The PDK used here is IHP SG13G2 with a modified .lib file: the timing, capacitance and power values were changed, while the .lef, .gds and wire RC files are unchanged. All results below are for the modified .lib, and differ from what the original PDK gives.

--- config.mk ---
export PLATFORM = ihp-sg13g2
export DESIGN_NAME = pipe_stage_reg
export DESIGN_NICKNAME = d
export VERILOG_FILES = /design/src/rtl/pipe_pkg.sv /design/src/rtl/pipe_slot.sv /design/src/rtl/pipe_stage_reg.sv
export SDC_FILE = /design/constraint.sdc
export NUM_CORES = 1
export LEC_CHECK = 0
export BUFFER_PORTS_ARGS = -buffer_cell sg13g2_buf_2
export CORE_ASPECT_RATIO = 0.7
export CORE_MARGIN = 20
export CORE_UTILIZATION = 36
export DETAILED_ROUTE_END_ITERATION = 12
export LIB_FILES = /design/modified/sg13g2_stdcell_typ_1p20V_25C.lib
export PLACE_DENSITY = 0.65
export SLEW_MARGIN = 20
export SYNTH_ARGS = -nofsm -noshare
export SYNTH_HDL_FRONTEND = slang
export SYNTH_SLANG_ARGS = --single-unit
--- constraint.sdc ---
create_clock -name clk -period 6.2 [get_ports clk]
set_input_delay 0.62 -clock clk [delete_from_list [all_inputs] [get_ports clk]]
set_output_delay 0.62 -clock clk [all_outputs]
set_load 0.02 [all_outputs]
--- src/rtl/pipe_pkg.sv ---
`default_nettype none
// +--------------------------------------------------------------------------+
// | pipe_pkg : shared inter-stage field layout, ctrl indices, occupancy codes |
// | Rev 1.0                                                                    |
// +--------------------------------------------------------------------------+
package pipe_pkg;

  // EX/MEM payload layout, LSB first: Databus3, ALUOut, PC, rd
  localparam int EXMEM_DATA_W       = 101;
  localparam int EXMEM_CTRL_W       = 5;
  localparam int EXMEM_DATABUS3_LSB = 0;
  localparam int EXMEM_ALUOUT_LSB   = 32;
  localparam int EXMEM_PC_LSB       = 64;
  localparam int EXMEM_RD_LSB       = 96;
  localparam int EXMEM_RD_W         = 5;
  localparam int EXMEM_WORD_W       = 32;

  localparam int CTRL_REGWRITE      = 4;
  localparam int CTRL_MEMREAD       = 3;
  localparam int CTRL_MEMWRITE      = 2;
  localparam int CTRL_MEMTOREG_LSB  = 0;

  typedef enum logic [1:0] {
    OCC_EMPTY = 2'd0,
    OCC_ONE   = 2'd1,
    OCC_TWO   = 2'd2
  } occ_e;

  // The skid slot only ever fills behind a valid main slot.
  function automatic logic [1:0] occ_count(input logic m_valid, input logic s_valid);
    occ_e occ;
    if (s_valid)      occ = OCC_TWO;
    else if (m_valid) occ = OCC_ONE;
    else              occ = OCC_EMPTY;
    return occ;
  endfunction

endpackage
`default_nettype wire

--- src/rtl/pipe_slot.sv ---
`default_nettype none
// +--------------------------------------------------------------------------+
// | pipe_slot : valid+data+ctrl register with load enable and sync clear     |
// | Rev 1.0                                                                    |
// +--------------------------------------------------------------------------+
module pipe_slot
  import pipe_pkg::*;
#(
  parameter int DATA_W = EXMEM_DATA_W,
  parameter int CTRL_W = EXMEM_CTRL_W
) (
  input  logic              clk,
  input  logic              reset,
  input  logic              load_i,
  input  logic              clear_i,
  input  logic              valid_i,
  input  logic [DATA_W-1:0] data_i,
  input  logic [CTRL_W-1:0] ctrl_i,
  output logic              valid_o,
  output logic [DATA_W-1:0] data_o,
  output logic [CTRL_W-1:0] ctrl_o
);

  logic              valid_q, valid_d;
  logic [DATA_W-1:0] data_q,  data_d;
  logic [CTRL_W-1:0] ctrl_q,  ctrl_d;

  // Clear kills valid and ctrl only; data is left in place.
  always_comb begin
    valid_d = valid_q;
    data_d  = data_q;
    ctrl_d  = ctrl_q;
    if (clear_i) begin
      valid_d = 1'b0;
      ctrl_d  = '0;
    end else if (load_i) begin
      valid_d = valid_i;
      data_d  = data_i;
      ctrl_d  = ctrl_i;
    end
  end

  always_ff @(posedge clk or posedge reset) begin
    if (reset) begin
      valid_q <= 1'b0;
      data_q  <= '0;
      ctrl_q  <= '0;
    end else begin
      valid_q <= valid_d;
      data_q  <= data_d;
      ctrl_q  <= ctrl_d;
    end
  end

  assign valid_o = valid_q;
  assign data_o  = data_q;
  assign ctrl_o  = ctrl_q;

endmodule
`default_nettype wire

--- src/rtl/pipe_stage_reg.sv ---
`default_nettype none
// +--------------------------------------------------------------------------+
// | pipe_stage_reg : valid/ready pipeline register, optional 2-entry skid    |
// | Rev 1.0                                                                    |
// +--------------------------------------------------------------------------+
module pipe_stage_reg
  import pipe_pkg::*;
#(
  parameter int DATA_W  = EXMEM_DATA_W,
  parameter int CTRL_W  = EXMEM_CTRL_W,
  parameter bit SKID_EN = 1'b1
) (
  input  logic              clk,
  input  logic              reset,
  input  logic              in_valid,
  output logic              in_ready,
  input  logic [DATA_W-1:0] in_data,
  input  logic [CTRL_W-1:0] in_ctrl,
  input  logic              flush,
  output logic              out_valid,
  input  logic              out_ready,
  output logic [DATA_W-1:0] out_data,
  output logic [CTRL_W-1:0] out_ctrl,
  output logic [1:0]        occupancy
);

  logic              w_accept, w_release;
  logic              w_m_valid, w_m_load, w_m_clear;
  logic [DATA_W-1:0] w_m_data, w_m_data_in;
  logic [CTRL_W-1:0] w_m_ctrl, w_m_ctrl_in;
  logic              w_s_valid;
  logic [DATA_W-1:0] w_s_data;
  logic [CTRL_W-1:0] w_s_ctrl;

  assign w_accept  = in_valid & in_ready;
  assign w_release = w_m_valid & out_ready;

  // M refills from S when draining a full stage, otherwise from the input.
  assign w_m_load    = ~flush & ((w_release & w_s_valid) |
                                 (w_accept & (~w_m_valid | w_release)));
  assign w_m_clear   = flush | (w_release & ~w_s_valid & ~w_accept);
  assign w_m_data_in = w_s_valid ? w_s_data : in_data;
  assign w_m_ctrl_in = w_s_valid ? w_s_ctrl : in_ctrl;

  pipe_slot #(
    .DATA_W (DATA_W),
    .CTRL_W (CTRL_W)
  ) u_slot_m (
    .clk     (clk),
    .reset   (reset),
    .load_i  (w_m_load),
    .clear_i (w_m_clear),
    .valid_i (1'b1),
    .data_i  (w_m_data_in),
    .ctrl_i  (w_m_ctrl_in),
    .valid_o (w_m_valid),
    .data_o  (w_m_data),
    .ctrl_o  (w_m_ctrl)
  );

  generate
    if (SKID_EN) begin : g_skid
      logic w_s_load, w_s_clear;

      assign w_s_load  = ~flush & w_accept & w_m_valid & ~w_release;
      assign w_s_clear = flush | (w_release & w_s_valid);

      pipe_slot #(
        .DATA_W (DATA_W),
        .CTRL_W (CTRL_W)
      ) u_slot_s (
        .clk     (clk),
        .reset   (reset),
        .load_i  (w_s_load),
        .clear_i (w_s_clear),
        .valid_i (1'b1),
        .data_i  (in_data),
        .ctrl_i  (in_ctrl),
        .valid_o (w_s_valid),
        .data_o  (w_s_data),
        .ctrl_o  (w_s_ctrl)
      );

      // Registered ready: no combinational path from out_ready.
      assign in_ready = ~w_s_valid;
    end else begin : g_no_skid
      assign w_s_valid = 1'b0;
      assign w_s_data  = '0;
      assign w_s_ctrl  = '0;
      assign in_ready  = ~w_m_valid | out_ready;
    end
  endgenerate

  assign out_valid = w_m_valid;
  assign out_data  = w_m_data;
  assign out_ctrl  = w_m_ctrl & {CTRL_W{w_m_valid}};
  assign occupancy = occ_count(w_m_valid, w_s_valid);

endmodule
`default_nettype wire

--- ihp-sg13g2_excerpts/config.mk ---
# Some lines of ihp-sg13g2/config.mk
# The design's config.mk overrides what is set with ?=.
export DONT_USE_CELLS += \
sg13g2_lgcp_1 \
sg13g2_sighold \
sg13g2_slgcp_1 \
sg13g2_dfrbp_2
export IO_PLACER_V ?= Metal2
export IO_PLACER_H ?= Metal3
export CORE_MARGIN ?= 17.5
export PLACE_DENSITY ?= 0.65
export MIN_ROUTING_LAYER    ?= Metal2
export MAX_ROUTING_LAYER    ?= Metal5
--- ihp-sg13g2_excerpts/tech.lef ---
# Some lines of ihp-sg13g2/lef/sg13g2_tech.lef
LAYER Metal1
  TYPE ROUTING ;
  DIRECTION HORIZONTAL ;
  PITCH 0.42 ;
  WIDTH 0.16 ;
END Metal1
LAYER Metal2
  TYPE ROUTING ;
  DIRECTION VERTICAL ;
  PITCH 0.48 ;
  WIDTH 0.20 ;
END Metal2
LAYER Metal3
  TYPE ROUTING ;
  DIRECTION HORIZONTAL ;
  PITCH 0.42 ;
  WIDTH 0.20 ;
END Metal3
LAYER Metal4
  TYPE ROUTING ;
  DIRECTION VERTICAL ;
  PITCH 0.48 ;
  WIDTH 0.20 ;
END Metal4
LAYER Metal5
  TYPE ROUTING ;
  DIRECTION HORIZONTAL ;
  PITCH 0.42 ;
  WIDTH 0.20 ;
END Metal5
# Some lines of ihp-sg13g2/lef/sg13g2_stdcell.lef
SITE CoreSite
  CLASS CORE ;
  SIZE 0.48 BY 3.78 ;
END CoreSite
--- ihp-sg13g2_excerpts/setRC.tcl ---
# Some lines of ihp-sg13g2/setRC.tcl
# Resistance in kohm and capacitance in pF, per um of wire. Final timing uses extracted values instead.
set_layer_rc -layer Metal2 -resistance 2.53519E-03 -capacitance 1.69121E-04
set_layer_rc -layer Metal3 -resistance 1.54329E-03 -capacitance 1.82832E-04
set_layer_rc -layer Metal4 -resistance 6.31424E-04 -capacitance 1.66454E-04
set_layer_rc -layer Metal5 -resistance 6.84051E-04 -capacitance 8.57431E-05
set_wire_rc -signal -resistance 2.07259E-03 -capacitance 1.73072E-04
set_wire_rc -clock -resistance 2.48603E-03 -capacitance 1.44812E-04
--- ihp-sg13g2_excerpts/modified/cells.lib ---
/* modified .lib: these are not the original PDK's values */
/* Excerpt of the modified library that the flow read. Cells: for some kinds of gate, the type with
   the most total area after synthesis of run 1. It also covers part of the worst setup path after
   synthesis of run 1. Some of that path's arcs have their delay table, with only the index points
   near the path's slews and loads. Where several tables fit an arc's edges, the slowest sets its
   delay; tables that set no delay on this path are left out. The other tables are samples, cut to
   their first index points. Other cells, attributes and tables are omitted. */
/* /design/modified/sg13g2_stdcell_typ_1p20V_25C.lib (modified) */
library (sg13g2_stdcell_typ_1p20V_25C) {
  delay_model : table_lookup;
  capacitive_load_unit (1,pf);
  leakage_power_unit : "1pW";
  time_unit : "1ns";
  voltage_unit : "1V";
  nom_voltage : 1.2;
  power_lut_template (POWER_7x7ds1) {
    variable_1 : input_transition_time;
    variable_2 : total_output_net_capacitance;
  }
  lu_table_template (TIMING_DELAY_7x7ds1) {
    variable_1 : input_net_transition;
    variable_2 : total_output_net_capacitance;
  }
  power_lut_template (passive_POWER_7x1ds1) {
    variable_1 : input_transition_time;
  }
  cell (sg13g2_a21o_1) {
    area : 12.7008;
    cell_leakage_power : 424.233;
    pin (X) {
      direction : "output";
      function : "((A1*A2)+B1)";
      timing () {
        related_pin : "A1";
        timing_sense : positive_unate;
        timing_type : combinational;
        cell_rise (TIMING_DELAY_7x7ds1) {
          index_1 ("0.0186, 0.0966, 0.174");
          index_2 ("0.001, 0.0234, 0.039");
          values ( \
            "0.0888456, 0.166606, 0.21502", \
            "0.128307, 0.206205, 0.254596", \
            "0.156274, 0.235407, 0.283835" \
          );
        }
      }
    }
    pin (A1) {
      direction : "input";
      capacitance : 0.00277193;
    }
    pin (A2) {
      direction : "input";
      capacitance : 0.00286349;
    }
    pin (B1) {
      direction : "input";
      capacitance : 0.00268426;
    }
  }
  cell (sg13g2_and4_1) {
    area : 14.5152;
    cell_leakage_power : 381.292;
    pin (X) {
      direction : "output";
      function : "(A*B*C*D)";
      timing () {
        related_pin : "A";
        timing_sense : positive_unate;
        timing_type : combinational;
        cell_rise (TIMING_DELAY_7x7ds1) {
          index_1 ("0.0186, 0.0966, 0.174");
          index_2 ("0.001, 0.0234");
          values ( \
            "0.128575, 0.222214", \
            "0.162562, 0.256977", \
            "0.19032, 0.285771" \
          );
        }
      }
    }
    pin (A) {
      direction : "input";
      capacitance : 0.00180103;
    }
    pin (B) {
      direction : "input";
      capacitance : 0.0018968;
    }
    pin (C) {
      direction : "input";
      capacitance : 0.0018933;
    }
    pin (D) {
      direction : "input";
      capacitance : 0.00189935;
    }
  }
  cell (sg13g2_buf_2) {
    area : 9.072;
    pin (X) {
      direction : "output";
      function : "A";
      timing () {
        related_pin : "A";
        timing_sense : positive_unate;
        timing_type : combinational;
        cell_rise (TIMING_DELAY_7x7ds1) {
          index_1 ("0.0186, 0.0966");
          index_2 ("0.001, 0.0468");
          values ( \
            "0.0818597, 0.184255", \
            "0.136522, 0.240496" \
          );
        }
      }
    }
    pin (A) {
      direction : "input";
      capacitance : 0.00251449;
    }
  }
  cell (sg13g2_buf_8) {
    area : 23.5872;
    cell_leakage_power : 1620.89;
    pin (X) {
      direction : "output";
      function : "A";
      internal_power () {
        related_pin : "A";
        rise_power (POWER_7x7ds1) {
          index_1 ("0.0186, 0.0966, 0.174");
          index_2 ("0.001, 0.1872");
          values ( \
            "0.0439181, 0.048941", \
            "0.043053, 0.0465286", \
            "0.0435936, 0.0458012" \
          );
        }
      }
    }
    pin (A) {
      direction : "input";
      capacitance : 0.00822315;
    }
  }
  cell (sg13g2_dfrbpq_1) {
    area : 48.9888;
    cell_leakage_power : 673.881;
    pin (Q) {
      direction : "output";
      function : "IQ";
      timing () {
        related_pin : "CLK";
        timing_sense : non_unate;
        timing_type : rising_edge;
        cell_rise (TIMING_DELAY_7x7ds1) {
          index_1 ("0.0186, 0.0966, 0.174");
          index_2 ("0.001, 0.0234, 0.039");
          values ( \
            "0.148496, 0.210478, 0.251628", \
            "0.184189, 0.246717, 0.287977", \
            "0.208574, 0.270987, 0.312237" \
          );
        }
      }
    }
    pin (CLK) {
      direction : "input";
      capacitance : 0.00279738;
      internal_power () {
        rise_power (passive_POWER_7x1ds1) {
          index_1 ("0.0186, 0.0966, 0.174");
          values ( \
            "0.0122619, 0.0118332, 0.0118625" \
          );
        }
      }
    }
    pin (D) {
      direction : "input";
      capacitance : 0.00143382;
    }
    pin (RESET_B) {
      direction : "input";
      capacitance : 0.00513753;
    }
    ff (IQ,IQN) {
      clear : "RESET_B'";
      clocked_on : "CLK";
      next_state : "D";
    }
  }
  cell (sg13g2_inv_1) {
    area : 5.4432;
    cell_leakage_power : 153.728;
    pin (Y) {
      direction : "output";
      function : "!(A)";
      timing () {
        related_pin : "A";
        timing_sense : negative_unate;
        timing_type : combinational;
        cell_rise (TIMING_DELAY_7x7ds1) {
          index_1 ("0.0186, 0.0966");
          index_2 ("0.001, 0.0234");
          values ( \
            "0.0289962, 0.119705", \
            "0.0561651, 0.179604" \
          );
        }
      }
    }
    pin (A) {
      direction : "input";
      capacitance : 0.00298215;
    }
  }
  cell (sg13g2_mux2_1) {
    area : 18.144;
    cell_leakage_power : 347.338;
    pin (X) {
      direction : "output";
      function : "(!S*A0)+(S*A1)";
      timing () {
        related_pin : "S";
        timing_sense : negative_unate;
        timing_type : combinational;
        when : "(A0 * !A1)";
        cell_fall (TIMING_DELAY_7x7ds1) {
          index_1 ("0.0186, 0.0966, 0.174");
          index_2 ("0.001, 0.0234, 0.039");
          values ( \
            "0.153854, 0.227199, 0.2673", \
            "0.190911, 0.264177, 0.304413", \
            "0.214525, 0.28766, 0.328062" \
          );
        }
      }
      internal_power () {
        related_pin : "S";
        rise_power (POWER_7x7ds1) {
          index_1 ("0.0186, 0.0966");
          index_2 ("0.001, 0.0234");
          values ( \
            "0.0134336, 0.0139969", \
            "0.0132984, 0.0138332" \
          );
        }
      }
    }
    pin (A0) {
      direction : "input";
      capacitance : 0.00294738;
    }
    pin (A1) {
      direction : "input";
      capacitance : 0.00305769;
    }
    pin (S) {
      direction : "input";
      capacitance : 0.00535333;
    }
  }
  cell (sg13g2_nand2b_1) {
    area : 9.072;
    pin (Y) {
      direction : "output";
      function : "!(!A_N*B)";
      timing () {
        related_pin : "A_N";
        timing_sense : positive_unate;
        timing_type : combinational;
        cell_fall (TIMING_DELAY_7x7ds1) {
          index_1 ("0.0186, 0.0966, 0.174");
          index_2 ("0.001, 0.0234");
          values ( \
            "0.095855, 0.24279", \
            "0.145133, 0.292975", \
            "0.175705, 0.324002" \
          );
        }
      }
    }
    pin (A_N) {
      direction : "input";
      capacitance : 0.00208523;
    }
    pin (B) {
      direction : "input";
      capacitance : 0.00281359;
    }
  }
  cell (sg13g2_nand4_1) {
    area : 10.8864;
    cell_leakage_power : 142.852;
    pin (Y) {
      direction : "output";
      function : "!(A*B*C*D)";
    }
    pin (A) {
      direction : "input";
      capacitance : 0.00267006;
    }
    pin (B) {
      direction : "input";
      capacitance : 0.00279962;
    }
    pin (C) {
      direction : "input";
      capacitance : 0.00281704;
    }
    pin (D) {
      direction : "input";
      capacitance : 0.00278939;
    }
  }
  cell (sg13g2_nor2b_1) {
    area : 9.072;
    cell_leakage_power : 218.833;
    pin (Y) {
      direction : "output";
      function : "!(A+!B_N)";
    }
    pin (A) {
      direction : "input";
      capacitance : 0.00280654;
    }
    pin (B_N) {
      direction : "input";
      capacitance : 0.00217529;
    }
  }
  cell (sg13g2_nor3_2) {
    area : 16.3296;
    pin (Y) {
      direction : "output";
      function : "!(A+B+C)";
      timing () {
        related_pin : "C";
        timing_sense : negative_unate;
        timing_type : combinational;
        cell_rise (TIMING_DELAY_7x7ds1) {
          index_1 ("0.0186, 0.0966");
          index_2 ("0.001, 0.0468");
          values ( \
            "0.0648171, 0.354936", \
            "0.0973384, 0.395975" \
          );
        }
      }
    }
    pin (A) {
      direction : "input";
      capacitance : 0.0055293;
    }
    pin (B) {
      direction : "input";
      capacitance : 0.00552173;
    }
    pin (C) {
      direction : "input";
      capacitance : 0.00534898;
    }
  }
  cell (sg13g2_o21ai_1) {
    area : 9.072;
    cell_leakage_power : 176.03;
    pin (Y) {
      direction : "output";
      function : "!((A1+A2)*B1)";
      timing () {
        related_pin : "A1";
        timing_sense : negative_unate;
        timing_type : combinational;
        cell_rise (TIMING_DELAY_7x7ds1) {
          index_1 ("0.0186, 0.0966");
          index_2 ("0.001, 0.0234, 0.039");
          values ( \
            "0.0888992, 0.297424, 0.440209", \
            "0.126813, 0.340523, 0.483684" \
          );
        }
      }
    }
    pin (A1) {
      direction : "input";
      capacitance : 0.00252866;
    }
    pin (A2) {
      direction : "input";
      capacitance : 0.00250545;
    }
    pin (B1) {
      direction : "input";
      capacitance : 0.00240722;
    }
  }
}
(results with the modified .lib)
Use of the excerpt's cells after synthesis of run 1 --
Cells by type:
- dfrbpq_1 | number 214, area 10483.6 sq um
- mux2_1 | number 308, area 5588.4 sq um
- buf_8 | number 19, area 448.2 sq um
- and4_1 | number 5, area 72.6 sq um
- a21o_1 | number 5, area 63.5 sq um
- buf_2 | number 7, area 63.5 sq um
- o21ai_1 | number 7, area 63.5 sq um
- nand4_1 | number 5, area 54.4 sq um
- inv_1 | number 9, area 49.0 sq um
- nor2b_1 | number 4, area 36.3 sq um
- nor3_2 | number 1, area 16.3 sq um
- nand2b_1 | number 1, area 9.1 sq um
- other types (8) | number 29, area 270.3 sq um
- all cells | number 614, area 17218.7 sq um

Cell delays on the worst setup path before layout of run 1 --
No wires, ideal clock.
Launch: path type input-to-reg, input arrival 0.6200 ns
Arcs:
- nand2b_1 | arc A_N->Y, transitions fall->fall, slew at the input 0.0000 ns, load 0.0025 pF, cell delay 0.0938 ns, output arrival 0.7138 ns
- buf_2 | arc A->X, transitions fall->fall, slew at the input 0.0649 ns, load 0.0214 pF, cell delay 0.1611 ns, output arrival 0.8749 ns
- nor3_2 | arc C->Y, transitions fall->rise, slew at the input 0.0677 ns, load 0.0026 pF, cell delay 0.0954 ns, output arrival 0.9702 ns
- buf_2 | arc A->X, transitions rise->rise, slew at the input 0.0852 ns, load 0.0135 pF, cell delay 0.1568 ns, output arrival 1.1270 ns
- buf_8 | arc A->X, transitions rise->rise, slew at the input 0.0607 ns, load 0.0723 pF, cell delay 0.1525 ns, output arrival 1.2794 ns
- buf_8 | arc A->X, transitions rise->rise, slew at the input 0.0734 ns, load 0.0540 pF, cell delay 0.1510 ns, output arrival 1.4304 ns
- mux2_1 | arc S->X, transitions rise->fall, slew at the input 0.0614 ns, load 0.0014 pF, cell delay 0.1757 ns, output arrival 1.6061 ns
End of the path: data arrival time 1.6061 ns, required time 6.0833 ns, setup slack 4.4772 ns

(results with the modified .lib)
==> metrics.txt, run 1 <==
DRC errors left 0; vias in the first global route 6531; Max Slew Vio Count 0; CP required 6.55 ns; Total Routing Usage GR 0.0631; Remaining Overflow, GRT 0; setup TNS 0 ns; Logic pwr share 0.146; critical path, cell by cell buf_1 -> mux2_2 -> nand3_1 -> buf_1 -> buf_1 -> buf_1 -> mux2_1; largest net degree at the start of global routing 9; synth warn 1; internal power 0.00380 W; endpoints failing hold 0; area leader, netlist dfrbpq_1; CP most frequent cell buf_1; status completed; DP Wirelength 26100 microns; gp weighted congestion 0.551; Metal2 WL 16000 microns; drt wl/cell 35.8 microns; CP max-delay cell nand3_1; Starting Density 0.371; routed wl Metal3 16700 microns; Pleak 3550 nW; # Max-Cap Violations 0; Seq/Total Area, Yosys 0.609; Netlist cell types 20; final setup fails 0; die area 67200 sq um; port bufs 220; Die Y 223 microns; WS Path Type flop to flop; Critical path origin g_skid.u_slot_s.valid_o$_DFFE_PP0P_; clk_skew 0.0181 ns; row cnt 47; Clk Latency, worst-skew pair 0.47 ns; IO Pins 221; Clk pwr share 0.272; hold path start g_skid.u_slot_s.ctrl_o[0]$_DFFE_PP0P_; worst hold slack 0.314 ns; Net Sw Frac 0.163; period utilization 0.444; net switching power 0.000744 W; hold crit path type flop to flop; syn_nets 725; share of power burned in registers 0.582; CTS Root Cell buf_8; CP Max Fanout 8; largest cells by area after synthesis dfrbpq_1 61%, mux2_1 32%, buf_8 2.6%; Resize count post-CTS 0; CTS max path bufs 3; peak supply drop 2.58 mV; htree depth 2; Metal4 wire len 65 microns; pre-CTS WS 2.97 ns; Slew HR 0.736; CP endpoint kind flop; Seq cells post-synth 214; unrepaired setup endpoints after global routing false; most common cell after layout, fill and taps aside mux2_1; most frequent cells in the layout 308 x mux2_1, 222 x buf_2, 214 x dfrbpq_1; Final WS setup 3.45 ns; clock sink total 214; Well Taps 0; Synth top area share 0.609; TritonCTS buffer count 32; Iter 0 DRT Violations 121; core area 46400 sq um; fraction of layout cells with a size suffix above 1 0.283; CTS tree built; Reg clk slew, reported paths 0.04 ns; worst endpoint data arrival time 3.10 ns; antenna violations before repair 0; # diodes 0; chip width 301 microns; routed vias/inst 6.00; fin util 0.444; cts hold-fix bufs 0; DRT antenna net count 0; number of max-fanout violations in the final report 0; Power Total 0.00455 W; fmax 0.363 GHz; area growth from synthesis to layout 19.7%; r2r startpoint g_skid.u_slot_s.valid_o$_DFFE_PP0P_; Post-Route WL 32700 microns; first-pass detailed-route iteration total 4; worst slew pin tran 0.662 ns; PwrDens 221 nW/um^2; crit path time final 2.75 ns; first-pass GRT wire length 48900 microns; crit-path max cell delay 0.58 ns; Critical Path Source Type flop; cell area after synthesis 17200 sq um; vias 5486; Setup Fix Bufs, Post-CTS 0; Post-Syn Instances 614; syn avg cell area 28.0 sq um; nets 1025
## registers in the layout, indices dropped and copies added (netlist names)
signal / count
g_skid.u_slot_s.ctrl_o: 5
g_skid.u_slot_s.data_o: 101
g_skid.u_slot_s.valid_o: 1
u_slot_m.ctrl_o: 5
u_slot_m.data_o: 101
u_slot_m.valid_o: 1
## cells in the mapped netlist
| master | number |
|---|---|
| buf_2 | 7 |
| and4_1 | 5 |
| o21ai_1 | 7 |
| a21o_1 | 5 |
| nand3_1 | 1 |
| nand4_1 | 5 |
| a21oi_1 | 3 |
| and2_1 | 6 |
| inv_1 | 9 |
| nor3_2 | 1 |
| buf_1 | 14 |
| mux2_1 | 308 |
| mux2_2 | 1 |
| buf_4 | 2 |
| nor2b_1 | 4 |
| nand2b_1 | 1 |
| a221oi_1 | 1 |
| dfrbpq_1 | 214 |
| buf_8 | 19 |
| nand2b_2 | 1 |
## through the flow
step,cell area [sq um],std cells
after global placement,19200,880
final,20600,914
after floorplan,17200,614
after detailed placement,19200,880
after CTS,20600,914
after global routing,20600,914
## worst paths after layout
check,slack (ns),cells after the start,endpoint
worst max-delay path,3.45,7,u_slot_m.data_o[91]$_DFFE_PP0P_
worst min-delay path,0.31,1,g_skid.u_slot_s.ctrl_o[0]$_DFFE_PP0P_
worst max register to register,3.45,7,u_slot_m.data_o[91]$_DFFE_PP0P_
worst min register to register,0.31,1,g_skid.u_slot_s.ctrl_o[0]$_DFFE_PP0P_
max in group asynchronous,3.86,6,g_skid.u_slot_s.data_o[43]$_DFFE_PP0P_
min in group asynchronous,0.73,2,u_slot_m.data_o[94]$_DFFE_PP0P_
## layer usage
layer   up-vias  share of wire  global-route usage
Metal5        -              0                   0
Metal4        0         0.0020                   0
Metal3        4           0.51               0.117
Metal2     2502           0.49               0.136
Metal1     2980              -                   -
## cell type report
class                      instances  area (sq um)
clock buffer                      33          1390
timing repair buffer             308          2640
sequential                       214         10500
fill                            2608         25800
multi-input combinational        349          6040
inverter                           9          49.0
clock inverter                     1          7.26
## worst max-delay path, delay by kind of cell (launching register included)
family	cells	cell delay (ns)
buffers and inverters	4	1.41
DFF	1	0.19
muxes	2	0.46
and+or+nand+nor	1	0.58
## power groups by stage
stage | combinational (W) | sequential, W | clock, W
after floorplan | 0.000379 | 0.00277 | 0
after global placement | 0.000669 | 0.00268 | 0
after detailed placement | 0.000674 | 0.00268 | 0
after CTS | 0.000675 | 0.00265 | 0.00125
after global routing | 0.000712 | 0.00268 | 0.00131
final | 0.000665 | 0.00265 | 0.00124
## kinds of logic (layout without fill, tap and decap cells)
family                 after synthesis  after routing  share of synthesized area
and+or+nand+nor                     24             24                     0.0155
buffers and inverters               51            351                     0.0401
muxes                              309            309                      0.326
DFF                                214            214                      0.609
AOI/OAI and AO/OA                   16             16                    0.00980
(Power assumes the default switching activity.)
==> inputs of run 2 (changes only) <==
==> constraint.sdc (replaced) <==
create_clock -name clk -period 2.4 [get_ports clk]
set_input_delay 0.24 -clock clk [delete_from_list [all_inputs] [get_ports clk]]
set_output_delay 0.24 -clock clk [all_outputs]
set_load 0.02 [all_outputs]
(results with the modified .lib)
==> metrics.txt, run 2 (synthesis gave the netlist of run 1 again) <==
hold crit path type primary input to flop; Net Sw Frac 0.163 (-0.000876); DRT antenna net count 0 (unchanged); dpl cells 890 (+1.1%); Remaining Overflow, GRT 0 (unchanged); Resize count post-CTS 0 (unchanged); WS Path Type primary input to flop; clock sink total 214 (unchanged); # diodes 0 (unchanged); Setup Fix Bufs, Post-CTS 0 (unchanged); worst endpoint data arrival time 2.50 ns (-0.60 ns); Post-Route WL 33200 microns (+1.5%); CP max-delay cell dlygate4sd3_1; status completed; reg2reg path depth 6 (-1); endpoints failing hold 0 (unchanged); Well Taps 0 (unchanged); setup TNS 0 ns (unchanged); worst hold slack 0.0258 ns (-0.288 ns); most frequent cells in the layout 308 x mux2_1, 227 x buf_2, 214 x dfrbpq_1; Final WS setup 0.252 ns (-3.19 ns); vias 5862 (+6.9%); number of max-fanout violations in the final report 0 (unchanged); WHS Path Cells 2 (+1); unrepaired setup endpoints after global routing false; antenna violations before repair 0 (unchanged); area growth from synthesis to layout 27.6%; pre-CTS WS 0.175 ns (-2.79 ns); CP most frequent cell buf_2; largest net degree at the start of global routing 9 (unchanged); Buf/Inv on CP 5 (+1); flip-flop and latch area 10500 sq um (unchanged); net switching power 0.00192 W (+160%); Logic pwr share 0.154 (+0.008); most common cell after layout, fill and taps aside mux2_1; Critical Path Source Type primary input; period utilization 0.895; Slew HR 0.825 (+0.0892); peak supply drop 6.21 mV (+140%); gp weighted congestion 0.550 (-0.31%); chip width 301 microns (unchanged); post-route insts no fill 996 (+9.0%); CTS Root Cell buf_8; cell family with most CP delay buffers and inverters; core area 46400 sq um (unchanged); DRC errors left 0 (unchanged); Clk pwr share 0.268 (-0.004); fmax 0.466 GHz; CTS tree built; Total Routing Usage GR 0.0638 (+0.000686); routed vias/inst 5.89 (-1.9%); CTS max path bufs 3 (unchanged); CP required 2.75 ns (-3.80 ns); Clk Latency, worst-skew pair 0.46 ns (about the same); critical path, cell by cell dlygate4sd3_1 -> buf_2 -> inv_1 -> nand3_1 -> buf_2 -> buf_1 -> mux2_1; Die Y 223 microns (unchanged); cts hold-fix bufs 56 (+56); area of the multi-input gates 6040 sq um (unchanged); htree depth 2 (unchanged); crit path time final 2.15 ns; clk_skew 0.00803 ns (-0.0101 ns); first-pass GRT wire length 50000 microns (+2.1%); register-to-register path setup slack 0.37 ns (-3.08 ns); Iter 0 DRT Violations 120 (-0.83%); CP endpoint kind flop; fraction of layout cells with a size suffix above 1 0.274 (-0.00927); CP Max Fanout 8 (unchanged); PwrDens 539 nW/um^2 (+140%); Pleak 3450 nW (-2.9%); FILL cells 2520 (-3.4%); DP Wirelength 25800 microns (-1.2%); drt wl/cell 33.3 microns (-6.9%); Starting Density 0.371 (unchanged); # Max-Cap Violations 0 (unchanged); row cnt 47 (unchanged); crit-path max cell delay 0.54 ns (-0.04 ns); Power Total 0.0118 W (+160%); final setup fails 0 (unchanged); vias in the first global route 6873 (+5.2%); first-pass detailed-route iteration total 4 (unchanged); worst slew pin tran 0.438 ns (-0.224 ns); die area 67200 sq um (unchanged); Reg clk slew, reported paths 0.04 ns (about the same); share of power burned in registers 0.578 (-0.004); internal power 0.00991 W (+160%); number of cells on the critical path 7 (unchanged); IO Pins 221 (unchanged); TritonCTS buffer count 32 (unchanged); port bufs 220 (unchanged); nets 1107 (+8.0%); Max Slew Vio Count 0 (unchanged)
run 2: path summary, 6_finish.rpt:
check | start | end
worst max-delay path | flush | u_slot_m.data_o[28]$_DFFE_PP0P_
worst min-delay path | in_data[47] | g_skid.u_slot_s.data_o[47]$_DFFE_PP0P_
worst max register to register | u_slot_m.valid_o$_DFFE_PP0P_ | u_slot_m.data_o[28]$_DFFE_PP0P_
worst min register to register | g_skid.u_slot_s.ctrl_o[2]$_DFFE_PP0P_ | g_skid.u_slot_s.ctrl_o[2]$_DFFE_PP0P_
max in group asynchronous | reset | g_skid.u_slot_s.data_o[100]$_DFFE_PP0P_
min in group asynchronous | reset | g_skid.u_slot_s.data_o[76]$_DFFE_PP0P_
run 2: cell type report:
class	count	share of cell area
Clock buffer	33	0.0632
Sequential cell	214	0.477
Clock inverter	1	0.000330
Multi-Input combinational cell	349	0.275
Inverter	9	0.00248
Timing Repair Buffer	390	0.182
run 2: layer usage:
| layer | routed length, microns | global-route usage |
|---|---|---|
| Metal2 | 16500 | 0.139 |
| Metal4 | 13 | 0 |
| Metal3 | 16700 | 0.118 |
| Metal5 | 0 | 0 |
run 2: power by group through the flow:
stage          combinational (W)  sequential (W)  clock [W]
2_1_floorplan           0.000978         0.00706          0
4_1_cts                  0.00182         0.00686    0.00322
3_3_place_gp             0.00173         0.00691          0
3_5_place_dp             0.00176         0.00691          0
6_report                 0.00182         0.00684    0.00318
5_1_grt                  0.00194         0.00692    0.00334
run 2: worst reg2reg max path, stage by stage (launching register included):
cell	delay [ns]
dfrbpq_1	0.23
buf_1	0.21
mux2_2	0.20
nand3_1	0.40
buf_2	0.37
buf_1	0.32
mux2_1	0.21
run 2: per-stage QoR:
stage	util	cell area [sq um]
after floorplan	-	17200
after global placement	0.418	19400
after detailed placement	0.418	19400
after CTS	0.468	21700
after global routing	0.474	22000
final	0.474	22000
==> inputs of run 3 (changes only) <==
--- a/config.mk
+++ b/config.mk
@@ -11,7 +11,7 @@
 export CORE_UTILIZATION = 36
 export DETAILED_ROUTE_END_ITERATION = 12
 export LIB_FILES = /design/modified/sg13g2_stdcell_typ_1p20V_25C.lib
-export PLACE_DENSITY = 0.65
+export PLACE_DENSITY = 0.62
 export SLEW_MARGIN = 20
 export SYNTH_ARGS = -nofsm -noshare
 export SYNTH_HDL_FRONTEND = slang
==> constraint.sdc (replaced) <==
create_clock -name clk -period 2.7 [get_ports clk]
set_input_delay 0.27 -clock clk [delete_from_list [all_inputs] [get_ports clk]]
set_output_delay 0.27 -clock clk [all_outputs]
set_load 0.02 [all_outputs]
(results with the modified .lib)
==> metrics.txt, run 3 (synthesis gave the netlist of run 1 again) <==
vias 5541 (-5.5%); PwrDens 503 nW/um^2 (-6.7%); Total Routing Usage GR 0.0624 (-0.00137); Metal4 wire len 98 microns (+650%); setup TNS 0 ns (unchanged); reg2reg path depth 6 (unchanged); status completed; Clk pwr share 0.271 (+0.003); share of power burned in registers 0.581 (+0.003); Max Slew Vio Count 0 (unchanged); CP endpoint kind flop; worst endpoint data arrival time 2.48 ns (-0.02 ns); hold path start in_data[69]; DRT antenna net count 0 (unchanged); net switching power 0.00172 W (-11%); routed wl Metal3 16700 microns (+0.17%); area growth from synthesis to layout 20.9%; Clk Latency, worst-skew pair 0.46 ns (about the same); Reg clk slew, reported paths 0.04 ns (about the same); row cnt 47 (unchanged); r2r startpoint g_skid.u_slot_s.valid_o$_DFFE_PP0P_; CP required 3.05 ns (+0.30 ns); clk_skew 0.00815 ns (+0.000122 ns); peak supply drop 8.04 mV (+29%); CTS Root Cell buf_8; port bufs 220 (unchanged); number of max-fanout violations in the final report 0 (unchanged); Logic pwr share 0.147 (-0.007); nets 1038 (-6.2%); fraction of layout cells with a size suffix above 1 0.303 (+0.0290); Die Y 223 microns (unchanged); final setup fails 0 (unchanged); worst slew pin tran 0.381 ns (-0.0573 ns); largest net degree at the start of global routing 9 (unchanged); die area 67200 sq um (unchanged); first-pass detailed-route iteration total 4 (unchanged); CTS tree built; htree depth 2 (unchanged); Critical path origin flush; fmax 0.470 GHz; internal power 0.00875 W (-12%); clock sink total 214 (unchanged); core area 46400 sq um (unchanged); Remaining Overflow, GRT 0 (unchanged); Setup Fix Bufs, Post-CTS 0 (unchanged); endpoints failing hold 0 (unchanged); worst hold slack 0.0420 ns (+0.0162 ns); # Max-Cap Violations 0 (unchanged); DP Wirelength 25800 microns (-0.15%); unrepaired setup endpoints after global routing false; vias in the first global route 6661 (-3.1%); DRC errors left 0 (unchanged); Iter 0 DRT Violations 149 (+24%); routed vias/inst 5.98 (+1.6%); antenna violations before repair 0 (unchanged); IO Pins 221 (unchanged); WHS Path Cells 2 (unchanged); CTS max path bufs 3 (unchanged); CP Max Fanout 8 (unchanged); chip width 301 microns (unchanged); TritonCTS buffer count 32 (unchanged); Starting Density 0.371 (unchanged); # diodes 0 (unchanged); drt wl/cell 35.1 microns (+5.3%); gp weighted congestion 0.555 (+0.91%); pre-CTS WS 0.500 ns (+0.325 ns); hold crit path type primary input to flop; Well Taps 0 (unchanged); period utilization 0.788; most frequent cells in the layout 308 x mux2_1, 238 x buf_2, 214 x dfrbpq_1; WS Path Type primary input to flop; Power Total 0.0105 W (-12%); most common cell after layout, fill and taps aside mux2_1; first-pass GRT wire length 48000 microns (-3.9%); Slew HR 0.848 (+0.0228); Post-Route WL 32500 microns (-2.0%); Metal2 WL 15700 microns (-4.7%); fin util 0.449 (-0.0249); Pleak 3520 nW (+2.2%); Final WS setup 0.572 ns (+0.320 ns); Net Sw Frac 0.164 (+0.00163); Critical Path Source Type primary input; highest metal used Metal4; crit path time final 2.13 ns
==> run 3: cell count changes in the layout (fill, tap and decap cells not counted) <==
cell / change
buf_8: -4
buf_1: -9
buf_2: +11
buf_4: +1
dlygate4sd3_1: -68
==> run 3: final timing paths <==
check                                                          to  slack, ns
min                        g_skid.u_slot_s.data_o[69]$_DFFE_PP0P_       0.04
max                               u_slot_m.data_o[58]$_DFFE_PP0P_       0.57
max in group asynchronous         u_slot_m.data_o[87]$_DFFE_PP0P_       1.59
min reg2reg                 g_skid.u_slot_s.ctrl_o[1]$_DFFE_PP0P_       0.32
max reg2reg                       u_slot_m.data_o[32]$_DFFE_PP0P_       0.67
min in group asynchronous         u_slot_m.data_o[45]$_DFFE_PP0P_       0.13
==> run 3: worst max-delay path, stage by stage <==
cell           delay [ns]
dlygate4sd3_1        0.55
buf_2                0.17
inv_1                0.16
nand3_1              0.36
buf_1                0.39
buf_1                0.37
mux2_1               0.21
==> run 3: layout make-up <==
class / count / area (sq um)
inverters: 9 / 54.4
flip-flops and latches: 214 / 10500
clock inverters: 1 / 7.26
fillers: 2630 / 25600
repair buffers: 321 / 2840
clock buffers: 33 / 1390
multi-input cells: 349 / 6040
==> run 3: stage by stage <==
step	instance area, sq um	std cells
3_5_place_dp	19400	889
6_report	20800	927
2_1_floorplan	17200	614
5_1_grt	20800	927
4_1_cts	20800	924
3_3_place_gp	19400	889
==> run 3: repair_timing <==
action	in CTS	in global routing
resized for setup	0	0
endpoints found under the hold margin	1	3
hold buffers	1	3
setup endpoints to repair	0	0
==> run 3: power by group through the flow <==
| stage | clock network (W) | logic (W) | registers [W] |
|---|---|---|---|
| finish | 0.00284 | 0.00154 | 0.00609 |
| global route | 0.00300 | 0.00164 | 0.00615 |
| CTS | 0.00287 | 0.00156 | 0.00610 |
| detailed placement | 0 | 0.00155 | 0.00615 |
| global placement | 0 | 0.00154 | 0.00615 |
| floorplan | 0 | 0.000869 | 0.00627 |
==> run 3: per-layer routing <==
metal   global-route usage  up-vias
Metal1                   -     3015
Metal2               0.131     2518
Metal3               0.119        8
Metal4                   0        0
Metal5                   0        -
